==> config.mk <==
export PLATFORM = ihp-sg13g2
export DESIGN_NAME = otter_mmio_responder_flat
export DESIGN_NICKNAME = d
export VERILOG_FILES = /design/src/rtl/otter_mmio_pkg.sv /design/src/rtl/otter_mmio_responder_if.sv /design/src/rtl/otter_mmio_timer.sv /design/src/rtl/otter_mmio_responder.sv /design/src/flat_wrapper.sv
export SDC_FILE = /design/constraint.sdc
export NUM_CORES = 1
export LEC_CHECK = 0
export BUFFER_PORTS_ARGS = -buffer_cell sg13g2_buf_2
export CORE_MARGIN = 18
export CORE_UTILIZATION = 57
export CTS_BUF_LIST = sg13g2_buf_8
export CTS_CLUSTER_DIAMETER = 80
export DETAILED_ROUTE_END_ITERATION = 16
export GPL_ROUTABILITY_DRIVEN = 1
export PLACE_DENSITY = 0.94
export SLEW_MARGIN = 20
export SYNTH_ARGS = -nofsm -noshare
export SYNTH_HDL_FRONTEND = slang
export SYNTH_SLANG_ARGS = --single-unit
==> constraint.sdc <==
create_clock -name CLK -period 4.4 [get_ports CLK]
set_input_delay 0.44 -clock CLK [delete_from_list [all_inputs] [get_ports CLK]]
set_output_delay 0.44 -clock CLK [all_outputs]
set_load 0.03 [all_outputs]
==> src/rtl/otter_mmio_pkg.sv <==
// Purpose: shared register map, CTRL/STATUS bit positions and CTRL layout for the OTTER MMIO responder.
// Latency: n/a (constants and types only).
// Backpressure: n/a.
package otter_mmio_pkg;

  // Byte offsets within the decoded 256-byte window
  localparam logic [7:0] OFF_SW     = 8'h00;
  localparam logic [7:0] OFF_BTN    = 8'h04;
  localparam logic [7:0] OFF_LED    = 8'h20;
  localparam logic [7:0] OFF_SSEG   = 8'h40;
  localparam logic [7:0] OFF_CTRL   = 8'h60;
  localparam logic [7:0] OFF_COUNT  = 8'h64;
  localparam logic [7:0] OFF_CMP    = 8'h68;
  localparam logic [7:0] OFF_STATUS = 8'h6C;

  // CTRL bit positions
  localparam int CTRL_EN   = 0;
  localparam int CTRL_AUTO = 1;
  localparam int CTRL_TIE  = 2;
  localparam int CTRL_BIE  = 3;

  // STATUS bit positions
  localparam int STATUS_TPEND = 0;
  localparam int STATUS_BPEND = 1;

  // CTRL register; packed so that en lands on bit 0
  typedef struct packed {
    logic bie;
    logic tie;
    logic auto_rld;
    logic en;
  } ctrl_t;

endpackage

==> src/rtl/otter_mmio_responder_if.sv <==
// Purpose: memory-block <-> IO responder bus (address, strobes, write data, read data).
// Latency: n/a (wires only); read data is combinational in the responder.
// Backpressure: none; every access completes in the cycle it is presented.
// Modports: master = memory block (drives IO_ADDR/IO_WR/IO_RD/IO_DIN), slave = responder (drives IO_IN).
interface otter_mmio_responder_if;
  logic [31:0] IO_ADDR;
  logic        IO_WR;
  logic        IO_RD;
  logic [31:0] IO_DIN;
  logic [31:0] IO_IN;

  modport master (output IO_ADDR, output IO_WR, output IO_RD, output IO_DIN, input IO_IN);
  modport slave  (input IO_ADDR, input IO_WR, input IO_RD, input IO_DIN, output IO_IN);
endinterface

==> src/rtl/otter_mmio_timer.sv <==
// Purpose: prescaled 32-bit timer with compare, one-shot or auto-reload on match.
// Latency: match/en_clr are combinational from registered state; COUNT/CMP writes visible next cycle.
// Backpressure: none; a COUNT write always wins over a same-cycle tick update.
// Ports: clk/rst, en/auto_rld from CTRL, count_wr/cmp_wr + wdata from the decoder,
//        count/cmp readback, match pulse (tick with COUNT==CMP), en_clr (one-shot stop request).
module otter_mmio_timer #(
  parameter int unsigned PRESCALE = 100
) (
  input  logic        clk,
  input  logic        rst,
  input  logic        en,
  input  logic        auto_rld,
  input  logic        count_wr,
  input  logic        cmp_wr,
  input  logic [31:0] wdata,
  output logic [31:0] count,
  output logic [31:0] cmp,
  output logic        match,
  output logic        en_clr
);

  localparam int unsigned PW = (PRESCALE > 1) ? $clog2(PRESCALE) : 1;
  localparam logic [PW-1:0] PRESC_LAST = PW'(PRESCALE - 1);

  logic [PW-1:0] presc;
  logic          tick;

  assign tick   = en && (presc == PRESC_LAST);
  assign match  = tick && (count == cmp);
  assign en_clr = match && !auto_rld;

  always_ff @(posedge clk or posedge rst) begin
    if (rst) begin
      presc <= '0;
      count <= '0;
      cmp   <= '0;
    end else begin
      // A COUNT load restarts the prescale period so the first tick is a full period away
      if (count_wr) begin
        presc <= '0;
      end else if (en) begin
        presc <= (presc == PRESC_LAST) ? '0 : presc + 1'b1;
      end

      if (cmp_wr) begin
        cmp <= wdata;
      end

      if (count_wr) begin
        count <= wdata;
      end else if (match) begin
        // One-shot holds COUNT at the match value; auto-reload restarts from 0
        if (auto_rld) count <= '0;
      end else if (tick) begin
        count <= count + 32'd1;
      end
    end
  end

endmodule

==> src/rtl/otter_mmio_responder.sv <==
// Purpose: OTTER MMIO responder: decode, switch/button inputs, LED/7-seg regs, timer, STATUS and IRQ.
// Latency: reads are combinational (zero cycles); writes commit on the next CLK rising edge; IRQ is registered.
// Backpressure: none; every access completes in its own cycle.
// Ports: CLK/RST (async active-high), bus (slave modport: IO_ADDR/IO_WR/IO_RD/IO_DIN in, IO_IN out),
//        SWITCHES/BUTTONS raw async inputs, LEDS/SSEG_VAL register outputs, IRQ level interrupt.
// Build option: define OTTER_MMIO_DEBOUNCE_EN to debounce each synced button over DEBOUNCE_CYC samples.
module otter_mmio_responder
  import otter_mmio_pkg::*;
#(
  parameter logic [31:0] BASE_ADDR    = 32'h1100_0000,
  parameter int unsigned SW_W         = 16,
  parameter int unsigned BTN_W        = 5,
  parameter int unsigned PRESCALE     = 100,
  parameter int unsigned DEBOUNCE_CYC = 500_000
) (
  input  logic                   CLK,
  input  logic                   RST,
  otter_mmio_responder_if.slave  bus,
  input  logic [SW_W-1:0]        SWITCHES,
  input  logic [BTN_W-1:0]       BUTTONS,
  output logic [15:0]            LEDS,
  output logic [15:0]            SSEG_VAL,
  output logic                   IRQ
);

  // ---------------- decode ----------------
  logic       hit;
  logic [7:0] offset;
  logic       wr_hit;

  assign hit    = (bus.IO_ADDR[31:8] == BASE_ADDR[31:8]) && (bus.IO_ADDR[1:0] == 2'b00);
  assign offset = bus.IO_ADDR[7:0];
  assign wr_hit = bus.IO_WR && hit;

  // Reads carry no side effects, so the read enable has nothing to qualify
  logic unused_rd;
  assign unused_rd = bus.IO_RD;

  // ---------------- input synchronizers ----------------
  logic [SW_W-1:0]  sw_s1, sw_s2;
  logic [BTN_W-1:0] btn_s1, btn_s2;
  logic [BTN_W-1:0] btn_val;
  logic [BTN_W-1:0] btn_prev;

  always_ff @(posedge CLK or posedge RST) begin
    if (RST) begin
      sw_s1  <= '0;
      sw_s2  <= '0;
      btn_s1 <= '0;
      btn_s2 <= '0;
    end else begin
      sw_s1  <= SWITCHES;
      sw_s2  <= sw_s1;
      btn_s1 <= BUTTONS;
      btn_s2 <= btn_s1;
    end
  end

`ifdef OTTER_MMIO_DEBOUNCE_EN
  localparam int unsigned DB_W = $clog2(DEBOUNCE_CYC + 1);
  logic [DB_W-1:0]  db_cnt [BTN_W];
  logic [BTN_W-1:0] btn_db;

  // Counts consecutive samples that differ from the debounced level; the level
  // flips only once DEBOUNCE_CYC of them arrive in a row.
  always_ff @(posedge CLK or posedge RST) begin
    if (RST) begin
      btn_db <= '0;
      for (int i = 0; i < int'(BTN_W); i++) db_cnt[i] <= '0;
    end else begin
      for (int i = 0; i < int'(BTN_W); i++) begin
        if (btn_s2[i] == btn_db[i]) begin
          db_cnt[i] <= '0;
        end else if (db_cnt[i] == DB_W'(DEBOUNCE_CYC - 1)) begin
          btn_db[i] <= btn_s2[i];
          db_cnt[i] <= '0;
        end else begin
          db_cnt[i] <= db_cnt[i] + 1'b1;
        end
      end
    end
  end

  assign btn_val = btn_db;
`else
  assign btn_val = btn_s2;
`endif

  logic btn_rise;
  assign btn_rise = |(btn_val & ~btn_prev);

  // ---------------- timer ----------------
  ctrl_t       ctrl;
  logic [31:0] count, cmp;
  logic        tmr_match, tmr_en_clr;

  otter_mmio_timer #(.PRESCALE(PRESCALE)) u_timer (
    .clk      (CLK),
    .rst      (RST),
    .en       (ctrl.en),
    .auto_rld (ctrl.auto_rld),
    .count_wr (wr_hit && (offset == OFF_COUNT)),
    .cmp_wr   (wr_hit && (offset == OFF_CMP)),
    .wdata    (bus.IO_DIN),
    .count    (count),
    .cmp      (cmp),
    .match    (tmr_match),
    .en_clr   (tmr_en_clr)
  );

  // ---------------- registers ----------------
  logic tpend, bpend;
  logic w1c;

  assign w1c = wr_hit && (offset == OFF_STATUS);

  always_ff @(posedge CLK or posedge RST) begin
    if (RST) begin
      LEDS     <= '0;
      SSEG_VAL <= '0;
      ctrl     <= '0;
      tpend    <= 1'b0;
      bpend    <= 1'b0;
      btn_prev <= '0;
      IRQ      <= 1'b0;
    end else begin
      btn_prev <= btn_val;

      if (wr_hit && (offset == OFF_LED))  LEDS     <= bus.IO_DIN[15:0];
      if (wr_hit && (offset == OFF_SSEG)) SSEG_VAL <= bus.IO_DIN[15:0];

      // Software CTRL write overrides the timer's one-shot stop
      if (wr_hit && (offset == OFF_CTRL)) ctrl <= ctrl_t'(bus.IO_DIN[3:0]);
      else if (tmr_en_clr)                ctrl.en <= 1'b0;

      // Hardware set wins over a same-cycle write-1-to-clear
      if (tmr_match)                            tpend <= 1'b1;
      else if (w1c && bus.IO_DIN[STATUS_TPEND]) tpend <= 1'b0;

      if (btn_rise)                             bpend <= 1'b1;
      else if (w1c && bus.IO_DIN[STATUS_BPEND]) bpend <= 1'b0;

      IRQ <= (tpend && ctrl.tie) || (bpend && ctrl.bie);
    end
  end

  // ---------------- read mux ----------------
  logic [31:0] rdata;

  always_comb begin
    rdata = '0;
    if (hit) begin
      case (offset)
        OFF_SW:     rdata = 32'(sw_s2);
        OFF_BTN:    rdata = 32'(btn_val);
        OFF_LED:    rdata = {16'h0, LEDS};
        OFF_SSEG:   rdata = {16'h0, SSEG_VAL};
        OFF_CTRL:   rdata = {28'h0, ctrl};
        OFF_COUNT:  rdata = count;
        OFF_CMP:    rdata = cmp;
        OFF_STATUS: rdata = {30'h0, bpend, tpend};
        default:    rdata = '0;
      endcase
    end
  end

  assign bus.IO_IN = rdata;

endmodule

==> src/flat_wrapper.sv <==
// flat-port wrapper written by rule: the top's interface ports become plain ports
module otter_mmio_responder_flat import otter_mmio_pkg::*;
#(
  parameter logic [31:0] BASE_ADDR    = 32'h1100_0000,
  parameter int unsigned SW_W         = 16,
  parameter int unsigned BTN_W        = 5,
  parameter int unsigned PRESCALE     = 100,
  parameter int unsigned DEBOUNCE_CYC = 500_000
)
  (CLK, RST, SWITCHES, BUTTONS, LEDS, SSEG_VAL, IRQ, bus_IO_ADDR, bus_IO_WR, bus_IO_RD, bus_IO_DIN, bus_IO_IN);
  otter_mmio_responder_if bus_i ();
  input  logic CLK;
  input  logic RST;
  input  logic [SW_W-1:0] SWITCHES;
  input  logic [BTN_W-1:0] BUTTONS;
  output logic [15:0] LEDS;
  output logic [15:0] SSEG_VAL;
  output logic IRQ;
  input wire logic [$bits(bus_i.IO_ADDR)-1:0] bus_IO_ADDR;
  input wire logic [$bits(bus_i.IO_WR)-1:0] bus_IO_WR;
  input wire logic [$bits(bus_i.IO_RD)-1:0] bus_IO_RD;
  input wire logic [$bits(bus_i.IO_DIN)-1:0] bus_IO_DIN;
  output wire logic [$bits(bus_i.IO_IN)-1:0] bus_IO_IN;
  assign bus_i.IO_ADDR = bus_IO_ADDR;
  assign bus_i.IO_WR = bus_IO_WR;
  assign bus_i.IO_RD = bus_IO_RD;
  assign bus_i.IO_DIN = bus_IO_DIN;
  assign bus_IO_IN = bus_i.IO_IN;
  otter_mmio_responder #(.BASE_ADDR(BASE_ADDR), .SW_W(SW_W), .BTN_W(BTN_W), .PRESCALE(PRESCALE), .DEBOUNCE_CYC(DEBOUNCE_CYC)) u_core (.CLK(CLK), .RST(RST), .bus(bus_i), .SWITCHES(SWITCHES), .BUTTONS(BUTTONS), .LEDS(LEDS), .SSEG_VAL(SSEG_VAL), .IRQ(IRQ));
endmodule
==> results of run 1 <==
## logic make-up (layout without fill, tap and decap cells)
kind of cell | Yosys count | in the layout | share of synthesized area, %
xor gates and xnor gates | 57 | 57 | 5.880
and+or+nand+nor | 246 | 246 | 15.99
muxes | 66 | 66 | 8.510
buffers and inverters | 83 | 290 | 4.990
DFF | 157 | 157 | 54.66
AOI/OAI and AO/OA | 135 | 135 | 9.972
## path summary, 6_finish.rpt
path / from / to / slack [ps]
worst min-delay path: u_core.sw_s1[5] / u_core.sw_s2[5] / 180
max in group asynchronous: RST / u_core.u_timer.cmp[22] / 2800
worst min register to register: u_core.sw_s1[5] / u_core.sw_s2[5] / 180
worst max-delay path: bus_IO_ADDR[7] / bus_IO_IN[8] / 1690
min in group asynchronous: RST / u_core.sw_s2[5] / 470
worst max register to register: u_core.u_timer.count[7] / u_core.u_timer.count[26] / 2060
## metrics by stage
stage | hold slack, ps | power (mW)
3_3_place_gp | 184.0 | 2.000
4_1_cts | 182.6 | 3.243
5_1_grt | 185.8 | 3.314
6_report | 180.9 | 3.248
2_1_floorplan | 183.6 | 1.969
3_5_place_dp | 184.2 | 2.003
## flip-flops by register name, summed over array words and instances, names as in the netlist
signal / count
u_core.IRQ: 1
u_core.LEDS: 16
u_core.SSEG_VAL: 16
u_core.bpend: 1
u_core.btn_prev: 5
u_core.btn_s1: 5
u_core.btn_s2: 5
u_core.ctrl: 4
u_core.sw_s1: 16
u_core.sw_s2: 16
u_core.tpend: 1
u_core.u_timer.cmp: 32
u_core.u_timer.count: 32
u_core.u_timer.presc: 7
## routing by layer
layer   vias up  global-route usage, %  routed length, um
Metal5        -                      0                 59
Metal4        4                  1.486               2830
Metal3      406                  17.00              13380
Metal2     3103                  29.16              15980
Metal1     3195                      -                  -
## worst max-delay path, stage by stage
cell,delay (ps)
buf_2,60
nor2_1,100
nand3_1,230
nor2_1,410
buf_1,270
buf_1,240
a22oi_1,100
nand2_1,80
a21oi_1,60
nor2_1,110
buf_2,150
## area by class of cell
| type | instances | share of cell area, % |
|---|---|---|
| clock buffers | 49 | 7.002 |
| clock inverters | 3 | 0.09892 |
| inverters | 22 | 0.7254 |
| multi-input cells | 504 | 34.41 |
| flip-flops and latches | 157 | 46.59 |
| repair buffers | 216 | 11.17 |
## where the power goes
part	internal (mW)	switching, mW
combinational	0.0260	0.0420
clock	0.816	0.441
sequential	1.92	0.00417
total	2.76	0.487
## cells in the final DEF, fill, tap and decap left out
| master | netlist | routed |
|---|---|---|
| nand2_2 | 1 | 1 |
| and4_1 | 2 | 2 |
| xor2_1 | 18 | 18 |
| inv_1 | 22 | 25 |
| or3_1 | 3 | 3 |
| a21oi_1 | 18 | 18 |
| nand3b_1 | 4 | 4 |
| nand4_1 | 32 | 32 |
| nor2_2 | 1 | 1 |
| nor4_1 | 15 | 15 |
| a22oi_1 | 80 | 80 |
| a21oi_2 | 1 | 1 |
| nor3_2 | 3 | 3 |
| xnor2_1 | 39 | 39 |
| nand2_1 | 69 | 69 |
| a21o_1 | 1 | 1 |
| nand2b_1 | 4 | 4 |
| nor2b_1 | 8 | 8 |
| and2_1 | 15 | 15 |
| mux2_1 | 66 | 66 |
| o21ai_1 | 30 | 30 |
| nand3_1 | 20 | 20 |
| buf_1 | 29 | 64 |
| buf_2 | 26 | 152 |
| and3_1 | 7 | 7 |
| nor2_1 | 51 | 51 |
| dfrbpq_1 | 157 | 157 |
| nor4_2 | 5 | 5 |
| nor3_1 | 6 | 6 |
| a221oi_1 | 5 | 5 |
| buf_8 | 2 | 49 |
==> metrics, run 1 <==
max-fanout violation count=1; Resized cells post-CTS=0; nets=between 1000 and 1500; fillcell total=about 1000; PortBufs=152; Synth warnings=1; PnR worst setup slack=1689 ps; clock sink count=between 150 and 200; Clock Latency Late Sink=310 ps; Gate Count Post-Synth=744; post-place setup slack=1809 ps; vias per cell=7.054; TritonCTS Buffers=around 50; critical path fanouts, max=8; ANT nets after route=0; min Tclk post-route=2711 ps; Syn-to-layout area delta=17.29%; diode count=0; Seq/Total Area, Yosys=a little over half; Mapped Avg Cell Area=18.92 sq um; Syn Nets=833; Pleak=611.3 nW; hold-fix buffers at CTS=0; vias in the first global route=6774; gp weighted congestion=approximately 0.54; CTS max path bufs=3; Final Instance Area=16510 sq um; Max Cap Viol=0; Tot GR Track Use=11.54%; placed cell area=15340 sq um; dominant cells by area after synthesis=dfrbpq_1, mux2_1, a22oi_1, xnor2_1, nand2_1; Max Slew Vio Count=0; synthesized area=14070 sq um; DRT Wirelength=32250 um; status=finished, violations left; cell area power density=a little under 200 nW/um^2; count leader, synth=dfrbpq_1; initial core utilization=58.04%; DRC viols=0; Setup Fix Bufs, Post-CTS=0; top achievable clock speed=368.9 MHz; Die Y=193.1 um; Slew HR=80.11%; post-DR wirelength/cell=33.91 um; failing checks=fanout limit; first-pass GRT wire length=approximately 49000 um; initial antenna violation count=0; WP data required=3960 ps; Root Driver=buf_8; grt ovf=0; WP data arrival=around 2300 ps; largest net degree at the start of global routing=17; synth unique cells=33; hold path cells=0; Final Hold Viols=0; Clock transition at path regs=30 ps; flops & latches, synth=157; n_taps=0; Pre-antenna DRT Iters=5; Primary FF master, synth=dfrbpq_1; skew final=16.00 ps; IO Count=154; Setup CP Type=in -> out; RSZ-0062 raised after global routing=no; die area=37300 sq um; Die W=just under 200 um; Post-Layout Cell Count=951; share of cells above drive strength 1=22.29%; setup_tns=0 ps; Reg2Reg Depth=8; count of final setup violators=0; crit end category=primary output; area of the core=24250 sq um; CTS tree=done; Synth top area share=54.66%; min-delay worst type=reg -> reg; CTS H-tree lvls=5; Tightest Pin Transition=498.7 ps; VDD IR-drop max=approximately 3100 uV; Util after Layout=68.07%; final cycle utilization of the critical path=~62%; Vias=approximately 6700; Synth area leader=dfrbpq_1; Post-synth top cells=dfrbpq_1, a22oi_1, nand2_1; register area=7691 sq um; Iteration-0 DRC Markers=588; CP startpoint kind=input pin; post-DP HPWL=23610 um; area occupied by multi-input gates=5681 sq um; row count=41; Placed Cells=roughly 900
Note: power is estimated with default switching activity, not from simulation.
==> run 2: changes to the inputs <==
--- a/config.mk
+++ b/config.mk
@@ -7,12 +7,12 @@
 export LEC_CHECK = 0
 export BUFFER_PORTS_ARGS = -buffer_cell sg13g2_buf_2
 export CORE_MARGIN = 18
-export CORE_UTILIZATION = 57
+export CORE_UTILIZATION = 52
 export CTS_BUF_LIST = sg13g2_buf_8
 export CTS_CLUSTER_DIAMETER = 80
 export DETAILED_ROUTE_END_ITERATION = 16
 export GPL_ROUTABILITY_DRIVEN = 1
-export PLACE_DENSITY = 0.94
+export PLACE_DENSITY = 0.91
 export SLEW_MARGIN = 20
 export SYNTH_ARGS = -nofsm -noshare
 export SYNTH_HDL_FRONTEND = slang
==> constraint.sdc (replaced) <==
create_clock -name CLK -period 2.3 [get_ports CLK]
set_input_delay 0.23 -clock CLK [delete_from_list [all_inputs] [get_ports CLK]]
set_output_delay 0.23 -clock CLK [all_outputs]
set_load 0.03 [all_outputs]
==> run 2 against run 1 <==
  * Core utilization fell by 4.3 points
  * Non-clock buffer count up 36
  * Sequential share of layout area down 1.4 points
  * The flow still finishes with violations (fanout limit)
  * Clock skew fell by 9.8 ps
  * Critical path depth shrank 1
  * Via count hardly changed
  * Final cell count rose by 3.8%
==> metrics, run 2 (synthesis results as in run 1) <==
RSZ-0062 raised after global routing=no (unchanged); Top Registers=u_core.u_timer.cmp x32, u_core.u_timer.count x32 (unchanged); crit end category=primary output (unchanged); WP data arrival=1700 ps (was 2270 ps); Metal4 routed WL=1609 um (was 2830 um); Clock transition at path regs=30 ps (about the same); Resized cells post-CTS=0 (unchanged); Iteration-0 DRC Markers=502 (was 588); WP buf/inv=3 (was 4); area of the core=26680 sq um (was 24250 sq um); Root Driver=buf_8 (unchanged); Final Hold Viols=0 (unchanged); grt ovf=0 (unchanged); fillcell total=1243 (was 1039); CTS H-tree lvls=5 (unchanged); clock sink count=157 (unchanged); area occupied by multi-input gates=5681 sq um (unchanged); Critical Path Max Stage Delay=310 ps (was 410 ps); WL Metal2=16490 um (was 15980 um); Tot GR Track Use=10.59% (was 11.54%); critical path, cell by cell=buf_2 > nor2_1 > nand3b_1 > nor3_2 > buf_1 > a22oi_1 > nand2_1 > a21oi_1 > nor2_1 > buf_2 (was buf_2 > nor2_1 > nand3_1 > nor2_1 > buf_1 > buf_1 > a22oi_1 > nand2_1 > a21oi_1 > nor2_1 > buf_2); Setup CP Type=in -> out (unchanged); min Tclk post-route=about 1900 ps; gp weighted congestion=0.5390 (was 0.5360); TritonCTS Buffers=49 (unchanged); vias per cell=6.801 (was 7.054); failing checks=fanout limit (unchanged); Max Cap Viol=0 (unchanged); WP data required=2070 ps (was 3960 ps); DRT Wirelength=31700 um (was 32250 um); Tightest Pin Transition=514.1 ps (was 498.7 ps); top achievable clock speed=516.9 MHz; CTS tree=done (unchanged); register area=7691 sq um (unchanged); IO Count=154 (unchanged); ANT nets after route=0 (unchanged); slowest CP cell=nor3_2 (was nor2_1); post-DP HPWL=24020 um (was 23610 um); Die W=200.5 um (was 193.1 um); share of cells above drive strength 1=22.90% (was 22.29%); critical path fanouts, max=8 (unchanged); Die Y=200.5 um (was 193.1 um); CP top delay family=simple AND/OR/NAND/NOR gates (unchanged); cell area power density=365.0 nW/um^2 (was 196.8 nW/um^2); count of final setup violators=0 (unchanged); Max Slew Vio Count=0 (unchanged); VDD IR-drop max=5330 uV (was 3065 uV); Setup Fix Bufs, Post-CTS=0 (unchanged); DR WL Metal3=13590 um (was 13380 um); Syn-to-layout area delta=20.86% (was 17.29%); min-delay worst type=in -> reg (was reg -> reg); Slew HR=79.50% (was 80.11%); initial core utilization=52.75% (was 58.04%); Util after Layout=63.75% (was 68.07%); hold_ws=104.9 ps (was 180.9 ps); Clock Latency Late Sink=300 ps (was 310 ps); die area=40210 sq um (was 37300 sq um); max-fanout violation count=1 (unchanged); largest net degree at the start of global routing=17 (unchanged); PortBufs=152 (unchanged); Pre-antenna DRT Iters=5 (unchanged); commonest non-fill, non-tap cell in the layout=buf_2 (was dfrbpq_1); CP startpoint kind=input pin (unchanged); first-pass GRT wire length=48550 um (was 48960 um); row count=43 (was 41); final cycle utilization of the critical path=84.12%; Vias=6713 (was 6708); status=finished, violations left (unchanged); setup_tns=0 ps (unchanged); top sig layer=Metal5 (unchanged); nets=1075 (was 1039); Final Power=6.209 mW (was 3.248 mW); skew final=6.194 ps (was 16.00 ps); hold-fix buffers at CTS=13 (was 0); CTS max path bufs=3 (unchanged); initial antenna violation count=0 (unchanged); post-DR wirelength/cell=32.12 um (was 33.91 um); Pleak=734.3 nW (was 611.3 nW); n_taps=0 (unchanged); vias in the first global route=6672 (was 6774); most frequent cells in the layout=buf_2, dfrbpq_1, a22oi_1 (was dfrbpq_1, buf_2, a22oi_1); DRC viols=0 (unchanged); diode count=0 (unchanged)
run 2: changes by cell type in the layout (fill, tap and decap cells not counted), sizes merged:
cell,delta
buf,+15
dlygate4sd3,+21
run 2: final timing paths:
check	startpoint	endpoint	slack [ps]	depth (start not counted)
worst max register to register	u_core.u_timer.count[15]	u_core.u_timer.count[4]	410	8
worst min-delay path	bus_IO_DIN[18]	u_core.u_timer.count[18]	100	3
min in group asynchronous	RST	u_core.sw_s1[13]	160	2
worst min register to register	u_core.sw_s1[12]	u_core.sw_s2[12]	190	0
max in group asynchronous	RST	u_core.tpend	1390	5
worst max-delay path	bus_IO_ADDR[1]	bus_IO_IN[11]	370	10
run 2: metal layers:
metal | global-route usage (%) | up-vias
Metal3 | 16.33 | 305
Metal1 | - | 3270
Metal4 | 0.3864 | 5
Metal2 | 26.76 | 3133
Metal5 | 0 | -
run 2: power by group:
group	internal (mW)	switching, mW	total, mW
registers	3.67	0.00706	3.68
clock network	1.56	0.817	2.38
logic	0.0701	0.0834	0.154
total	5.30	0.907	6.21
run 2: tightest hold or removal path: cells and delay by family:
kind / cells / cell delay, ps
AO/OA/AOI/OAI: 1 / 40
AND/OR/NAND/NOR: 1 / 30
buffers and inverters: 1 / 60
run 2: final cells by class:
cell class                      instances  share of cell area (%)
Clock inverter                          3                 0.09600
Sequential cell                       157                   45.22
Inverter                               22                  0.7147
Timing Repair Buffer                  252                   13.78
Multi-Input combinational cell        504                   33.40
Clock buffer                           49                   6.795
run 2: stage by stage:
step	cells	setup slack, ps	area (sq um)
after global placement	913	341.4	15490
after floorplan	744	499.5	14080
after global routing	987	228.6	17010
after detailed placement	914	165.0	15500
after CTS	979	351.6	16880
final	987	365.3	17010
==> run 3: changes to the inputs <==
--- a/config.mk
+++ b/config.mk
@@ -5,14 +5,15 @@
 export SDC_FILE = /design/constraint.sdc
 export NUM_CORES = 1
 export LEC_CHECK = 0
+export ABC_AREA = 1
 export BUFFER_PORTS_ARGS = -buffer_cell sg13g2_buf_2
 export CORE_MARGIN = 18
-export CORE_UTILIZATION = 52
+export CORE_UTILIZATION = 57
 export CTS_BUF_LIST = sg13g2_buf_8
 export CTS_CLUSTER_DIAMETER = 80
 export DETAILED_ROUTE_END_ITERATION = 16
 export GPL_ROUTABILITY_DRIVEN = 1
-export PLACE_DENSITY = 0.91
+export PLACE_DENSITY = 0.94
 export SLEW_MARGIN = 20
 export SYNTH_ARGS = -nofsm -noshare
 export SYNTH_HDL_FRONTEND = slang
==> constraint.sdc (replaced) <==
create_clock -name CLK -period 1.92 [get_ports CLK]
set_input_delay 0.192 -clock CLK [delete_from_list [all_inputs] [get_ports CLK]]
set_output_delay 0.192 -clock CLK [all_outputs]
set_load 0.03 [all_outputs]
==> run 3 against run 2 <==
  * The flow still finishes with violations (fanout limit)
  * Sequential cell count did not move
  * Worst setup slack worse by 360 ps
  * Die area is 6.0% lower
  * Sequential power grew 20%
  * Largest cell class unchanged
  * Highest routed layer unchanged
==> metrics, run 3 <==
Gate Count Post-Synth=901 (was 744); vias in the first global route=8013 (was 6672); Placed Cells=1113 (was 914); count leader, synth=dfrbpq_1 (unchanged); crit end category=flop (was primary output); max-fanout violation count=1 (unchanged); Setup CP Type=reg -> reg (was in -> out); VDD IR-drop max=9767 uV (was 5330 uV); synth unique cells=28 (was 33); most frequent cells in the layout=buf_2, dfrbpq_1, nand2_1 (was buf_2, dfrbpq_1, a22oi_1); flops & latches, synth=157 (unchanged); n_taps=0 (unchanged); setup_tns=0 ps (unchanged); Syn-to-layout area delta=25.13% (was 20.86%); largest net degree at the start of global routing=17 (unchanged); CTS max path bufs=3 (unchanged); min-delay worst type=in -> reg (unchanged); commonest non-fill, non-tap cell in the layout=buf_2 (unchanged); Primary FF master, synth=dfrbpq_1 (unchanged); Metal4 routed WL=3202 um (was 1609 um); slowest CP cell=nand4_1 (was nor3_2); Pleak=551.8 nW (was 734.3 nW); Seq/Total Area, Yosys=53.81% (was 54.66%); min Tclk post-route=1911 ps; status=finished, violations left (unchanged); grt ovf=0 (unchanged); CP startpoint kind=flop (was input pin); Tot GR Track Use=13.21% (was 10.59%); Mapped Avg Cell Area=15.87 sq um (was 18.92 sq um); IO Count=154 (unchanged); PortBufs=152 (unchanged); RSZ-0062 raised after global routing=yes (was no); die area=37780 sq um (was 40210 sq um); DRC viols=0 (unchanged); critical path fanouts, max=5 (was 8); initial antenna violation count=0 (unchanged); Clock transition at path regs=30 ps (about the same); Final Hold Viols=0 (unchanged); CTS tree=done (unchanged); Synth warnings=1 (unchanged); critical path, cell by cell=nand3_1 > nor3_2 > nand4_1 > nor3_2 > nand4_1 > nor3_2 > nand4_1 > nor3_2 > nand3_1 > nand2_1 > nand3_1 > nand2_1 (was buf_2 > nor2_1 > nand3b_1 > nor3_2 > buf_1 > a22oi_1 > nand2_1 > a21oi_1 > nor2_1 > buf_2); Synth top area share=53.81% (was 54.66%); final cycle utilization of the critical path=99.55%; nets=1287 (was 1075); post-DP HPWL=27180 um (was 24020 um); TritonCTS Buffers=49 (unchanged); post-DR wirelength/cell=31.04 um (was 32.12 um); gp weighted congestion=0.5699 (was 0.5390); WP buf/inv=0 (was 3); Synth area leader=dfrbpq_1 (unchanged); Pre-antenna DRT Iters=5 (unchanged); Post-Layout Cell Count=1199 (was 987); Max Slew Vio Count=0 (unchanged); area of the core=24470 sq um (was 26680 sq um); skew final=8.337 ps (was 6.194 ps); WP data required=2110 ps (was 2070 ps); Slew HR=84.25% (was 79.50%); DR WL Metal3=15490 um (was 13590 um); share of cells above drive strength 1=21.27% (was 22.90%); count of final setup violators=0 (unchanged); vias per cell=6.786 (was 6.801); failing checks=fanout limit (unchanged); Die Y=194.4 um (was 200.5 um); Root Driver=buf_8 (unchanged); first-pass GRT wire length=56710 um (was 48550 um); top achievable clock speed=523.2 MHz; Post-synth top cells=dfrbpq_1, nand2_1, inv_1 (was dfrbpq_1, a22oi_1, nand2_1); Die W=194.4 um (was 200.5 um); Max Cap Viol=0 (unchanged); Clock Latency Late Sink=310 ps (was 300 ps); WL Metal2=18450 um (was 16490 um); Syn Nets=990 (was 833); CTS H-tree lvls=5 (unchanged); Critical Path Max Stage Delay=210 ps (was 310 ps); WP data arrival=2100 ps (was 1700 ps); clock sink count=157 (unchanged); Iteration-0 DRC Markers=788 (was 502); CP top delay family=simple AND/OR/NAND/NOR gates (unchanged); Top Registers=u_core.u_timer.cmp x32, u_core.u_timer.count x32 (unchanged); initial core utilization=58.41% (was 52.75%); row count=41 (was 43); most used cell, CP=nor3_2; Tightest Pin Transition=394.8 ps (was 514.1 ps); Vias=8136 (was 6713); diode count=0 (unchanged); dominant cells by area after synthesis=dfrbpq_1, nand2_1, o21ai_1, a22oi_1, inv_1 (was dfrbpq_1, mux2_1, a22oi_1, xnor2_1, nand2_1); ANT nets after route=0 (unchanged); DRT Wirelength=37220 um (was 31700 um); cell area power density=420.5 nW/um^2 (was 365.0 nW/um^2); synthesized area=14300 sq um (was 14070 sq um)
run 3: kinds of logic (layout without fill, tap and decap cells):
kind of cell,count (synthesis),count (layout),synth area share (%)
AND/OR/NAND/NOR,369,369,21.95
AO/OA/AOI/OAI,194,194,13.83
flip-flops,157,157,53.81
buffers and inverters,147,445,6.550
XOR/XNOR,18,18,1.828
multiplexers,16,16,2.031
run 3: cell type report:
| type | instances | area [sq um] |
|---|---|---|
| Sequential cell | 157 | 7695 |
| Fill cell | 1016 | 6586 |
| Clock buffer | 49 | 1156 |
| Clock inverter | 3 | 16.33 |
| Inverter | 103 | 562.5 |
| Timing Repair Buffer | 290 | 2718 |
| Multi-Input combinational cell | 597 | 5741 |
run 3: per-stage QoR:
| stage | worst slack, ps | instance area [sq um] | hold slack [ps] | util [%] | power, mW |
|---|---|---|---|---|---|
| 3_3_place_gp | 148.5 | 16180 | 183.9 | 66.12 | 4.598 |
| 4_1_cts | 13.54 | 17720 | 72.20 | 72.41 | 7.480 |
| 6_report | 8.665 | 17890 | 90.33 | 73.09 | 7.522 |
| 3_5_place_dp | -38.64 | 16190 | 184.2 | 66.15 | 4.606 |
| 5_1_grt | -161.9 | 17890 | 69.40 | 73.09 | 7.675 |
| 2_1_floorplan | 9.085 | 14300 | 183.6 | - | 4.509 |
run 3: final timing paths:
check	slack [ps]	depth (start not counted)	start	to
setup / recovery	9	12	u_core.u_timer.count[0]	u_core.u_timer.count[31]
hold / removal	90	2	bus_IO_DIN[27]	u_core.u_timer.cmp[27]
setup reg to reg	9	12	u_core.u_timer.count[0]	u_core.u_timer.count[31]
hold reg to reg	190	0	u_core.sw_s1[2]	u_core.sw_s2[2]
max in group asynchronous	1130	5	RST	u_core.u_timer.presc[0]
min in group asynchronous	170	2	RST	u_core.LEDS[11]
run 3: power by group:
group	switching [mW]	total (mW)	internal, mW
clock network	1.04	2.91	1.87
logic	0.106	0.193	0.0872
registers	0.0107	4.42	4.41
total	1.16	7.52	6.36
run 3: metal layers:
layer / share of wire [%] / global-route usage, % / vias to the layer above
Metal3: 42 / 19.67 / 516
Metal4: 8.6 / 1.513 / 14
Metal1: - / - / 3851
Metal5: 0.20 / 0 / -
Metal2: 50 / 33.27 / 3755
run 3: repair_timing:
item                                   CTS  global route
setup endpoints to repair                5            29
endpoints found under the hold margin   21             0
setup buffers                            0            13
hold buffers                            21             0
gates resized for setup                  2            18
pin swaps                                0             9
